[config.mk]
export PLATFORM = ihp-sg13g2
export DESIGN_NAME = datapath_unit
export DESIGN_NICKNAME = d
export VERILOG_FILES = /design/src/rtl/cpu_pkg.sv /design/src/rtl/alu_core.sv /design/src/rtl/datapath_unit.sv
export SDC_FILE = /design/constraint.sdc
export NUM_CORES = 1
export LEC_CHECK = 0
export BUFFER_PORTS_ARGS = -buffer_cell sg13g2_buf_2
export CORE_MARGIN = 20
export CORE_UTILIZATION = 40
export CTS_BUF_LIST = sg13g2_buf_16
export DETAILED_ROUTE_END_ITERATION = 7
export PLACE_DENSITY = 0.62
export SLEW_MARGIN = 20
export SYNTH_ARGS = -nofsm -noshare
export SYNTH_HDL_FRONTEND = slang
export SYNTH_HIERARCHICAL = 1
export SYNTH_SLANG_ARGS = --single-unit
[constraint.sdc]
create_clock -name clk -period 1.9 [get_ports clk]
set_clock_uncertainty 0.15 [all_clocks]
set_input_delay 0.38 -clock clk [delete_from_list [all_inputs] [get_ports clk]]
set_output_delay 0.38 -clock clk [all_outputs]
set_load 0.05 [all_outputs]
[src/rtl/cpu_pkg.sv]
// Shared CPU definitions: ALU op codes, phase encodings, register-file reset values.
package cpu_pkg;

  localparam int unsigned REG_AW   = 2;
  localparam int unsigned RF_DEPTH = 4;
  localparam int unsigned RST_W    = 8;

  typedef enum logic [1:0] {
    ALU_ADD = 2'b00,
    ALU_SUB = 2'b01,
    ALU_AND = 2'b10,
    ALU_OR  = 2'b11
  } alu_op_e;

  typedef enum logic [1:0] {
    PH_FETCH   = 2'd0,
    PH_DECODE  = 2'd1,
    PH_EXECUTE = 2'd2,
    PH_WRITE   = 2'd3
  } phase_e;

  localparam logic [RST_W-1:0] RF_RST_R0 = 8'h05;
  localparam logic [RST_W-1:0] RF_RST_R1 = 8'h03;
  localparam logic [RST_W-1:0] RF_RST_R2 = 8'h0A;
  localparam logic [RST_W-1:0] RF_RST_R3 = 8'h0F;

  // Reset value of register-file entry idx.
  function automatic logic [RST_W-1:0] rf_reset_val(input logic [REG_AW-1:0] idx);
    case (idx)
      2'd0:    rf_reset_val = RF_RST_R0;
      2'd1:    rf_reset_val = RF_RST_R1;
      2'd2:    rf_reset_val = RF_RST_R2;
      default: rf_reset_val = RF_RST_R3;
    endcase
  endfunction

endpackage

[src/rtl/alu_core.sv]
// Combinational ALU: add/sub with carry-borrow, bitwise and/or, zero flag.
import cpu_pkg::*;

module alu_core #(
  parameter int unsigned DATA_W = 8
) (
  input  alu_op_e           op,
  input  logic [DATA_W-1:0] a,
  input  logic [DATA_W-1:0] b,
  output logic [DATA_W-1:0] y,
  output logic              carry,
  output logic              zero
);

  logic [DATA_W:0] sum_ext;
  logic [DATA_W:0] diff_ext;

  assign sum_ext  = {1'b0, a} + {1'b0, b};
  assign diff_ext = {1'b0, a} - {1'b0, b};

  // Operation select; the borrow is the extended difference's top bit (a < b).
  always_comb begin
    y     = '0;
    carry = 1'b0;
    case (op)
      ALU_ADD: begin
        y     = sum_ext[DATA_W-1:0];
        carry = sum_ext[DATA_W];
      end
      ALU_SUB: begin
        y     = diff_ext[DATA_W-1:0];
        carry = diff_ext[DATA_W];
      end
      ALU_AND: y = a & b;
      ALU_OR:  y = a | b;
      default: y = '0;
    endcase
  end

  assign zero = (y == '0);

endmodule

[src/rtl/datapath_unit.sv]
// Multicycle execution datapath: register file, operand/result registers, phase tracking.
// Optional build macro DATAPATH_SYNC_CHECK_EN enables the sync_err pulse and phase resync.
import cpu_pkg::*;

module datapath_unit #(
  parameter int unsigned DATA_W = 8
) (
  input  logic              clk,
  input  logic              reset,
  input  logic [1:0]        alu_op,
  input  logic [1:0]        read_reg1,
  input  logic [1:0]        read_reg2,
  input  logic [1:0]        write_reg,
  input  logic              reg_write,
  input  logic [1:0]        dbg_addr,
  output logic [DATA_W-1:0] dbg_data,
  output logic [DATA_W-1:0] result,
  output logic              zero,
  output logic              carry,
  output logic              wb_valid,
  output logic [1:0]        wb_addr,
  output logic              sync_err
);

  phase_e            phase_q, phase_d;
  logic [DATA_W-1:0] rf_q [RF_DEPTH];
  logic [DATA_W-1:0] rf_d [RF_DEPTH];
  logic [DATA_W-1:0] op_a_q, op_a_d;
  logic [DATA_W-1:0] op_b_q, op_b_d;
  alu_op_e           op_q, op_d;
  logic [1:0]        wb_addr_q, wb_addr_d;
  logic [DATA_W-1:0] result_q, result_d;
  logic              zero_q, zero_d;
  logic              carry_q, carry_d;
  logic              sync_err_q, sync_err_d;

  logic [DATA_W-1:0] alu_y;
  logic              alu_carry;
  logic              alu_zero;

  alu_core #(.DATA_W(DATA_W)) u_alu (
    .op    (op_q),
    .a     (op_a_q),
    .b     (op_b_q),
    .y     (alu_y),
    .carry (alu_carry),
    .zero  (alu_zero)
  );

  assign wb_valid = (phase_q == PH_WRITE) && reg_write;

  // Next-state for phase counter, pipeline registers and register file.
  always_comb begin
    phase_d    = phase_e'(phase_q + 2'd1);
    op_a_d     = op_a_q;
    op_b_d     = op_b_q;
    op_d       = op_q;
    wb_addr_d  = wb_addr_q;
    result_d   = result_q;
    zero_d     = zero_q;
    carry_d    = carry_q;
    sync_err_d = 1'b0;
    rf_d       = rf_q;

    case (phase_q)
      PH_DECODE: begin
        op_a_d    = rf_q[read_reg1];
        op_b_d    = rf_q[read_reg2];
        op_d      = alu_op_e'(alu_op);
        wb_addr_d = write_reg;
      end
      PH_EXECUTE: begin
        result_d = alu_y;
        zero_d   = alu_zero;
        carry_d  = alu_carry;
      end
      PH_WRITE: begin
        if (reg_write) rf_d[wb_addr_q] = result_q;
      end
      default: ;
    endcase

`ifdef DATAPATH_SYNC_CHECK_EN
    // A strobe outside WRITE means the control unit is ahead; restart at FETCH.
    sync_err_d = (reg_write != (phase_q == PH_WRITE));
    if (reg_write && (phase_q != PH_WRITE)) phase_d = PH_FETCH;
`endif
  end

  // State registers with asynchronous active-high reset.
  always_ff @(posedge clk or posedge reset) begin
    if (reset) begin
      phase_q    <= PH_FETCH;
      op_a_q     <= '0;
      op_b_q     <= '0;
      op_q       <= ALU_ADD;
      wb_addr_q  <= '0;
      result_q   <= '0;
      zero_q     <= 1'b0;
      carry_q    <= 1'b0;
      sync_err_q <= 1'b0;
      for (int i = 0; i < RF_DEPTH; i++) begin
        rf_q[i] <= DATA_W'(rf_reset_val(REG_AW'(i)));
      end
    end else begin
      phase_q    <= phase_d;
      op_a_q     <= op_a_d;
      op_b_q     <= op_b_d;
      op_q       <= op_d;
      wb_addr_q  <= wb_addr_d;
      result_q   <= result_d;
      zero_q     <= zero_d;
      carry_q    <= carry_d;
      sync_err_q <= sync_err_d;
      rf_q       <= rf_d;
    end
  end

  assign dbg_data = rf_q[dbg_addr];
  assign result   = result_q;
  assign zero     = zero_q;
  assign carry    = carry_q;
  assign wb_addr  = wb_addr_q;
  assign sync_err = sync_err_q;

endmodule

==> metrics.md, run 1 <==
| Metric | Value |
|---|---|
| WP data required | 1.85 ns |
| # nets final | 490 |
| Metal3 wire len | 5.58 mm |
| Post-synthesis area per instance | 18.7 sq um |
| DR iter-0 viols | 174 |
| Synth-to-Final Area Change | 15.6% |
| Gr usage total | 0.0594 |
| Wl on Metal2 | 7.55 mm |
| Gr ovfl total | 0 |
| Final Max Slew Viols | 0 |
| Power Total | 6.92 mW |
| Final setup vio count | 0 |
| Failing checks | fanout limit |
| Yosys warns | 4 |
| Pins over their fanout limit | 1 |
| Clk buf depth | 2 |
| Vias in the first global route | 3286 |
| Core Area | 18000 sq um |
| DRT Pass-1 Iters | 4 |
| Max-cap violations | 0 |
| Synthesized netlist cell count | 399 |
| Final worst path period share | 0.957 |
| CTS H-Tree Depth | 4 |
| Pwr dens | 802 nW/um^2 |
| Slowest stage delay, CP | 0.26 ns |
| GPL Wtd Cong | 0.496 |
| Status | finished, violations left |
| Post-synth design cell area | 7460 sq um |
| Proportion of layout cells with a drive suffix above 1 | 0.156 |
| CTS clk-pin slew, worst paths | 0.02 ns |
| Kind of critical path | register to register |
| Wire per inst | 28.7 microns |
| Clock sink count | 64 |
| Max frequency | 550 MHz |
| Worst skew pair latency | 0.22 ns |
| Die Width | 177 microns |
| Inserted Clock Buffers | 17 |
| Worst setup EP type | register |
| CTS tree | built |
| Routed length on Metal4 | 495 microns |
| Initial Util | 0.413 |
| Routed Antenna Nets | 0 |
| Yosys cell types | 42 |
| Worst VDD drop | 5430 uV |
| Initial antenna violation count | 0 |
| Crit path launch type | register |
| Lkg Pwr | 647 nW |
| Vias per cell | 6.92 |
| Crit-path cells | buf_1 -> nand2b_1 -> nand2_1 -> or4_2 -> and3_1 -> o21ai_1 -> a221oi_1 -> or4_1 -> nor4_2 -> mux2_1 |
| Layout Cells excl Fill | 475 |
| Die Y | 177 microns |
| N_diodes | 0 |
| Hpwl dp | 10.7 mm |
| First-pass GRT wire length | 21.1 mm |
| Tmin final | 1.82 ns |
| DR vias | 3288 |
| # IOs | 35 |
| CP max-delay cell | or4_2 |
| DRC | 0 |
| Hold Path Class | register to register |
| Placed Cells incl. Taps | 451 |
| Synth Net Count | 412 |
| Die ar. | 31200 sq um |
| Tap Count | 0 |
| Largest net degree at the start of global routing | 17 |
| # hold bufs at CTS | 0 |
| Flops & latches, synth | 64 |
| Worst EP arrival | 1.77 ns |
| Sequential share of the synthesized area | 0.420 |
| Sum Neg Setup Slack | 0 ns |
| Critical path peak fanout | 7 |
| Final hold violations | 0 |
| IO Port Bufs | 33 |
| Worst-Margin Slew | 0.480 ns |
| Overall routed net length | 13.6 mm |
| CTS Root Cell | buf_16 |
| Slew HR | 0.809 |
| Row count | 35 |
==> cell usage after synthesis (all sizes together) <==
cell type / instances / share of area
a21o: 10 / 0.017
a21oi: 13 / 0.016
a221oi: 8 / 0.016
a22oi: 3 / 0.0044
and2: 4 / 0.0049
and3: 7 / 0.012
and4: 3 / 0.0058
buf: 24 / 0.038
dfrbpq: 64 / 0.42
inv: 30 / 0.022
mux2: 51 / 0.12
mux4: 24 / 0.12
nand2: 33 / 0.033
nand2b: 15 / 0.019
nand3: 6 / 0.0073
nand3b: 1 / 0.0017
nand4: 11 / 0.016
nor2: 24 / 0.024
nor2b: 8 / 0.010
nor3: 8 / 0.012
nor4: 2 / 0.0044
o21ai: 31 / 0.038
or2: 7 / 0.0088
or3: 3 / 0.0054
or4: 3 / 0.0063
tielo: 1 / 0.00097
xnor2: 1 / 0.0019
xor2: 4 / 0.0078
==> sequential cells by signal, indices dropped and copies added, names as in the netlist <==
register / flops
op_a_q: 8
result: 8
rf_q: 32
carry: 1
wb_addr: 2
op_b_q: 8
phase_q: 2
zero: 1
op_q: 2
==> power breakdown <==
part,internal [mW],total (mW),switching [mW]
registers,2.54,2.90,0.361
logic,1.04,2.27,1.23
clock network,1.29,1.75,0.464
==> final cells by class <==
cell class                 count  area [sq um]
fill                        1028          9410
timing repair buffer          83           677
sequential                    64          3140
inverter                      30           165
tie                            1          7.26
multi-input combinational    280          3860
clock buffer                  17           771
==> critical path, delay by kind of cell (launching register included) <==
kind / cells / cell delay (ns)
flip-flops: 1 / 0.23
buffers and inverters: 1 / 0.11
AO/OA/AOI/OAI: 2 / 0.20
multiplexers: 1 / 0.12
AND/OR/NAND/NOR: 6 / 0.88
==> per-layer routing <==
layer   up-vias  global-route usage  part of all wire
Metal5        -                   0                 0
Metal4        0                   0             0.036
Metal3       92              0.0896              0.41
Metal2     1527               0.156              0.55
Metal1     1669                   -                 -
==> what timing repair did <==
| action | CTS | global route |
|---|---|---|
| gates resized for setup | 0 | 3 |
| setup buffers | 0 | 7 |
| endpoints found under the setup margin | 0 | 2 |
| hold endpoints to repair | 0 | 0 |
==> cell usage in the layout, fill, tap and decap left out, types with 2 or more instances in the layout <==
cell / synthesis / layout
a21o_1: 10 / 10
a21oi_1: 13 / 13
a221oi_1: 8 / 8
a22oi_1: 3 / 3
and2_1: 4 / 4
and3_1: 7 / 7
and4_1: 3 / 3
buf_1: 6 / 42
buf_16: 1 / 17
buf_2: 14 / 41
dfrbpq_1: 64 / 63
inv_1: 29 / 29
mux2_1: 50 / 50
mux4_1: 24 / 24
nand2_1: 31 / 31
nand2_2: 2 / 2
nand2b_1: 14 / 14
nand3_1: 6 / 6
nand4_1: 11 / 11
nor2_1: 22 / 22
nor2_2: 2 / 2
nor2b_1: 7 / 7
nor3_1: 6 / 6
nor3_2: 2 / 2
o21ai_1: 31 / 31
or2_1: 6 / 6
or3_1: 2 / 2
or4_2: 2 / 2
xor2_1: 4 / 4
==> through the flow <==
stage	instance area, sq um	hold WS, ns	worst slack, ns	utilization
floorplan	7460	0.110	0.0412	-
global placement	7790	0.161	0.0859	0.432
detailed placement	7790	0.162	0.0323	0.432
CTS	8560	0.171	0.0543	0.475
global route	8620	0.156	-0.0142	0.478
finish	8620	0.170	0.0809	0.478
==> worst paths after layout <==
path / start / endpoint / slack, ns / cells after the start
worst max-delay path: op_b_q[2] / zero / 0.08 / 10
worst min-delay path: rf_q[25] / rf_q[25] / 0.17 / 1
worst max register to register: op_b_q[2] / zero / 0.08 / 10
worst min register to register: rf_q[25] / rf_q[25] / 0.17 / 1
max in group asynchronous: reset / op_b_q[4] / 0.78 / 4
min in group asynchronous: reset / rf_q[15] / 0.37 / 2
==> logic make-up after synthesis <==
logic type | share of synthesized area
xor gates and xnor gates | 0.00973
and+or+nand+nor | 0.171
DFF | 0.420
other | 0.000973
buffers and inverters | 0.0606
AOI/OAI and AO/OA | 0.0905
muxes | 0.247
(Power assumes the default switching activity.)
==> inputs of run 2 (changes only) <==
--- a/config.mk
+++ b/config.mk
@@ -9,6 +9,6 @@
 export CORE_MARGIN = 20
-export CORE_UTILIZATION = 40
+export CORE_UTILIZATION = 50
 export CTS_BUF_LIST = sg13g2_buf_16
 export DETAILED_ROUTE_END_ITERATION = 7
-export PLACE_DENSITY = 0.62
+export PLACE_DENSITY = 0.74
 export SLEW_MARGIN = 20
==> constraint.sdc (replaced) <==
create_clock -name clk -period 1.9 [get_ports clk]
set_clock_uncertainty 0.15 [all_clocks]
set_input_delay 0.19 -clock clk [delete_from_list [all_inputs] [get_ports clk]]
set_output_delay 0.19 -clock clk [all_outputs]
set_load 0.05 [all_outputs]
==> run 2 against run 1 <==
  * The flow still finishes with violations (fanout limit)
  * Register-to-register slack lost 0.05 ns
  * Global-route usage grew 1.7 points
  * Die area shrank 16%
  * Clock power is essentially flat
  * Worst setup slack lost 0.047 ns
  * Non-clock buffer count shrank 5
  * First-iteration DRC count grew 22%
  * Wire length grew 6.2%
==> metrics.md, run 2 (synthesis gave the netlist of run 1 again) <==
| Metric | Value |
|---|---|
| Status | finished, violations left |
| Failing checks | fanout limit |
| DR vias | 3396 (+3.3%) |
| Gr ovfl total | 0 (unchanged) |
| Final setup vio count | 0 (unchanged) |
| Final Max Slew Viols | 0 (unchanged) |
| Largest register FFs | 32 (unchanged) |
| Tmin final | 1.87 ns (+0.0473 ns) |
| Power Total | 6.97 mW (+0.75%) |
| Lkg Pwr | 421 nW (-35%) |
| DRC | 0 (unchanged) |
| CTS clk-pin slew, worst paths | 0.02 ns (about the same) |
| Slew HR | 0.802 (-0.00608) |
| Hold Path Class | input port to register |
| DRT Pass-1 Iters | 4 (unchanged) |
| Vias in the first global route | 3409 (+3.7%) |
| CTS Root Cell | buf_16 |
| # hold bufs at CTS | 0 (unchanged) |
| Max-cap violations | 0 (unchanged) |
| Tap Count | 0 (unchanged) |
| # nets final | 485 (-1.0%) |
| Row count | 31 (-11%) |
| Minimum hold slack | 0.0233 ns (-0.146 ns) |
| Die ar. | 26300 sq um (-16%) |
| Layout Cells excl Fill | 470 (-1.1%) |
| Initial Util | 0.522 (+0.108) |
| Worst skew pair latency | 0.21 ns (about the same) |
| Core Area | 14300 sq um (-21%) |
| Crit path launch type | register |
| DR iter-0 viols | 212 (+22%) |
| GPL Wtd Cong | 0.509 (+2.5%) |
| Wl on Metal2 | 7.74 mm (+2.6%) |
| Final worst path period share | 0.982 (+0.0249) |
| WP data required | 1.84 ns (about the same) |
| Kind of critical path | register to register |
| # IOs | 35 (unchanged) |
| Routed Antenna Nets | 0 (unchanged) |
| Commonest non-fill, non-tap cells in the layout | dfrbpq_1, mux2_1, buf_1, buf_2 |
| Die Width | 162 microns (-8.2%) |
| Largest reg by FF count | rf_q |
| Synth-to-Final Area Change | 15.5% |
| Most common cell after layout, fill and taps aside | dfrbpq_1 |
| Initial antenna violation count | 0 (unchanged) |
| Final hold violations | 0 (unchanged) |
| Pins over their fanout limit | 1 (unchanged) |
| Worst-Margin Slew | 0.495 ns (+0.0152 ns) |
| Clock sink count | 64 (unchanged) |
| Routed length on Metal4 | 763 microns (+54%) |
| Sum Neg Setup Slack | 0 ns (unchanged) |
| Placed Cells incl. Taps | 449 (-0.44%) |
| Metal3 wire len | 5.95 mm (+6.6%) |
| First-pass GRT wire length | 22.5 mm (+6.6%) |
| Inserted Clock Buffers | 17 (unchanged) |
| Vias per cell | 7.23 (+4.4%) |
| Overall routed net length | 14.5 mm (+6.2%) |
| CTS H-Tree Depth | 4 (unchanged) |
| Critical path peak fanout | 8 (+1) |
| N_diodes | 0 (unchanged) |
| Gr usage total | 0.0761 (+0.0167) |
| Worst VDD drop | 5850 uV (+7.8%) |
| Proportion of layout cells with a drive suffix above 1 | 0.166 (+0.0102) |
| Hpwl dp | 10.4 mm (-2.2%) |
| Pwr dens | 809 nW/um^2 (+0.85%) |
| Worst EP arrival | 1.80 ns (+0.03 ns) |
| Max frequency | 536 MHz (-2.5%) |
| IO Port Bufs | 33 (unchanged) |
| Largest net degree at the start of global routing | 17 (unchanged) |
| Clk buf depth | 2 (unchanged) |
| Worst setup EP type | register |
| Die Y | 162 microns (-8.2%) |
| Wire per inst | 30.8 microns (+7.3%) |
| CTS tree | built |
run 2: metal layers:
layer   up-vias  share of wire  global-route usage
Metal5        -        0.00055                   0
Metal4        2          0.053            0.000698
Metal3      143           0.41               0.114
Metal2     1590           0.54               0.200
Metal1     1661              -                   -
run 2: through the flow:
step                      setup WS, ns  area, sq um   util
after CTS                       0.0151         8540  0.598
after global routing           -0.0481         8610  0.603
after global placement           0.117         7770  0.544
after floorplan                  0.109         7460      -
after detailed placement        0.0302         7770  0.544
final                           0.0336         8610  0.603
run 2: worst paths after layout:
kind | startpoint | endpoint | slack (ns) | cells after the start
worst max-delay path | op_b_q[2] | zero | 0.03 | 9
worst min-delay path | alu_op[0] | op_q[0] | 0.02 | 2
worst max register to register | op_b_q[2] | zero | 0.03 | 9
worst min register to register | rf_q[25] | rf_q[25] | 0.17 | 1
max in group asynchronous | reset | op_b_q[0] | 0.95 | 4
min in group asynchronous | reset | rf_q[29] | 0.18 | 2
run 2: cell type report:
class | instances | area [sq um]
inverters | 30 | 167
repair buffers | 78 | 651
tie cells | 1 | 7.26
multi-input cells | 280 | 3870
flip-flops and latches | 64 | 3140
clock buffers | 17 | 771
fillers | 695 | 5680
run 2: critical path, cell delays in order, from the launching register on:
cell and delay (ns):
dfrbpq_2 0.21, a22oi_1 0.13, nand2b_1 0.09, a221oi_1 0.27
o21ai_1 0.15, a221oi_1 0.23, nor4_1 0.09, a21o_1 0.14
nor4_2 0.16, mux2_1 0.13
run 2: timing repair:
action | in CTS | in global routing
endpoints found under the setup margin | 0 | 2
resized for setup | 0 | 12
setup buffers | 0 | 4
run 2: report_power, final:
part	total (mW)	internal [mW]	switching (mW)
Clock	1.74	1.29	0.457
Sequential	2.93	2.54	0.387
Combinational	2.29	1.04	1.25
==> inputs of run 3 (changes only) <==
Settings changed: PLACE_DENSITY 0.74 to 0.8, RECOVER_POWER set to 50.
==> run 3 against run 2 <==
  * The flow still finishes with violations (fanout limit)
  * Flip-flop and latch count unchanged
  * Core utilization about the same
  * Fmax up 2.6%
  * Die area unchanged
  * Combinational power up 2%
  * Count of clock-buffer cells in the layout unchanged
  * Non-clock buffer count up 3
  * Highest routed layer is now Metal4
==> metrics.md, run 3 (synthesis gave the netlist of run 1 again) <==
| Metric | Value |
|---|---|
| Sum Neg Setup Slack | 0 ns (unchanged) |
| Commonest non-fill, non-tap cells in the layout | dfrbpq_1, buf_1, mux2_1, nand2_1, o21ai_1 |
| CTS tree | built |
| Routed Antenna Nets | 0 (unchanged) |
| Largest net degree at the start of global routing | 17 (unchanged) |
| Power Total | 7.01 mW (+0.57%) |
| Failing checks | fanout limit |
| Gr ovfl total | 0 (unchanged) |
| Row count | 31 (unchanged) |
| Final Max Slew Viols | 0 (unchanged) |
| Die ar. | 26300 sq um (unchanged) |
| Filler cells | 694 (-0.14%) |
| Largest register FFs | 32 (unchanged) |
| DR vias | 3451 (+1.6%) |
| Pwr dens | 814 nW/um^2 (+0.55%) |
| Worst-Margin Slew | 0.501 ns (+0.00578 ns) |
| Worst setup EP type | register |
| Post-Place Cell Area | 7780 sq um (about the same) |
| Die Y | 162 microns (unchanged) |
| Slowest stage delay, CP | 0.25 ns (-0.02 ns) |
| Final setup vio count | 0 (unchanged) |
| Pins over their fanout limit | 1 (unchanged) |
| Clock sink count | 64 (unchanged) |
| Status | finished, violations left |
| WP data required | 1.84 ns (about the same) |
| Slew HR | 0.800 (-0.00231) |
| Vias in the first global route | 3225 (-5.4%) |
| First-pass GRT wire length | 22.3 mm (-1.1%) |
| Worst Slack Setup Final | 0.0817 ns (+0.0481 ns) |
| Largest reg by FF count | rf_q |
| Synth-to-Final Area Change | 15.5% (about the same) |
| Overall routed net length | 14.6 mm (+1.1%) |
| Worst skew pair latency | 0.21 ns (about the same) |
| Proportion of layout cells with a drive suffix above 1 | 0.137 (-0.0285) |
| Hold Path Class | input port to register |
| Crit path launch type | register |
| DRT Pass-1 Iters | 4 (unchanged) |
| Post-place setup slack | 0.0576 ns (+0.0274 ns) |
| CP max-delay cell | or4_1 |
| Finished Core Util | 0.603 (about the same) |
| Gr usage total | 0.0755 (-0.000531) |
| GPL Wtd Cong | 0.498 (-2.1%) |
| Wire per inst | 30.9 microns (+0.43%) |
| Max-cap violations | 0 (unchanged) |
| Vias per cell | 7.30 (+0.98%) |
| Inserted Clock Buffers | 17 (unchanged) |
| Final Cell Area | 8610 sq um (about the same) |
| Tap Count | 0 (unchanged) |
| Lkg Pwr | 421 nW (about the same) |
| CTS Root Cell | buf_16 |
| # nets final | 488 (+0.62%) |
| Worst EP arrival | 1.76 ns (-0.04 ns) |
| DR iter-0 viols | 316 (+49%) |
| Hpwl dp | 10.5 mm (+0.90%) |
| Tmin final | 1.82 ns (-0.0481 ns) |
| DRC | 0 (unchanged) |
| Kind of critical path | register to register |
| Max frequency | 550 MHz (+2.6%) |
| N_diodes | 0 (unchanged) |
| CTS clk-pin slew, worst paths | 0.02 ns (about the same) |
| Clk buf depth | 2 (unchanged) |
| Critical path peak fanout | 8 (unchanged) |
| Core Area | 14300 sq um (unchanged) |
| Worst VDD drop | 6210 uV (+6.3%) |
| Final worst path period share | 0.957 (-0.0253) |
| IO Port Bufs | 33 (unchanged) |
| Most common cell after layout, fill and taps aside | dfrbpq_1 |
| Die Width | 162 microns (unchanged) |
| Crit-path cells | buf_2 -> nand2b_1 -> mux2_1 -> a21o_1 -> a22oi_1 -> nand2b_1 -> a21oi_1 -> or4_1 -> nor4_2 -> mux2_1 |
| Initial Util | 0.522 (unchanged) |
| Final hold violations | 0 (unchanged) |
| Initial antenna violation count | 0 (unchanged) |
| # IOs | 35 (unchanged) |
| CTS H-Tree Depth | 4 (unchanged) |
[run 3: path summary, 6_finish.rpt]
| path | startpoint | slack [ns] | cells after the start | to |
|---|---|---|---|---|
| hold / removal | alu_op[1] | 0.02 | 2 | op_q[1] |
| setup reg to reg | op_a_q[0] | 0.08 | 10 | zero |
| max in group asynchronous | reset | 0.87 | 4 | rf_q[26] |
| min in group asynchronous | reset | 0.19 | 2 | rf_q[23] |
| hold reg to reg | carry | 0.17 | 1 | carry |
| setup / recovery | op_a_q[0] | 0.08 | 10 | zero |
[run 3: through the flow]
| stage | hold slack, ns | instances |
|---|---|---|
| after floorplan | 0.110 | 399 |
| after global placement | 0.161 | 449 |
| after detailed placement | 0.163 | 449 |
| after CTS | 0.00614 | 466 |
| after global routing | 0.00327 | 473 |
| final | 0.0239 | 473 |
[run 3: report_power, final]
group          internal [mW]  switching, mW
clock                   1.29          0.467
combinational           1.04           1.29
sequential              2.54          0.377
[run 3: area by class of cell]
type                       instances  area, sq um  share of cell area
sequential                        64         3140               0.364
timing repair buffer              81          655              0.0760
multi-input combinational        280         3880               0.450
clock buffer                      17          771              0.0895
inverter                          30          165              0.0192
tie                                1         7.26            0.000843
[run 3: worst max-delay path, delay by kind of cell (launching register included)]
kind,cells,cell delay (ns)
buffers and inverters,1,0.15
and+or+nand+nor,4,0.56
DFF,1,0.21
AOI/OAI and AO/OA,3,0.38
muxes,2,0.25
[run 3: per-layer routing]
metal,routed length (microns),GRT usage
Metal2,8070,0.212
Metal3,5750,0.101
Metal4,812,0.00332
Metal5,0,0
[run 3: repair_timing]
item,in CTS,in global routing
resized for setup,0,7
setup buffers,0,7
setup endpoints to repair,0,2
hold buffers,0,0
endpoints found under the hold margin,0,0
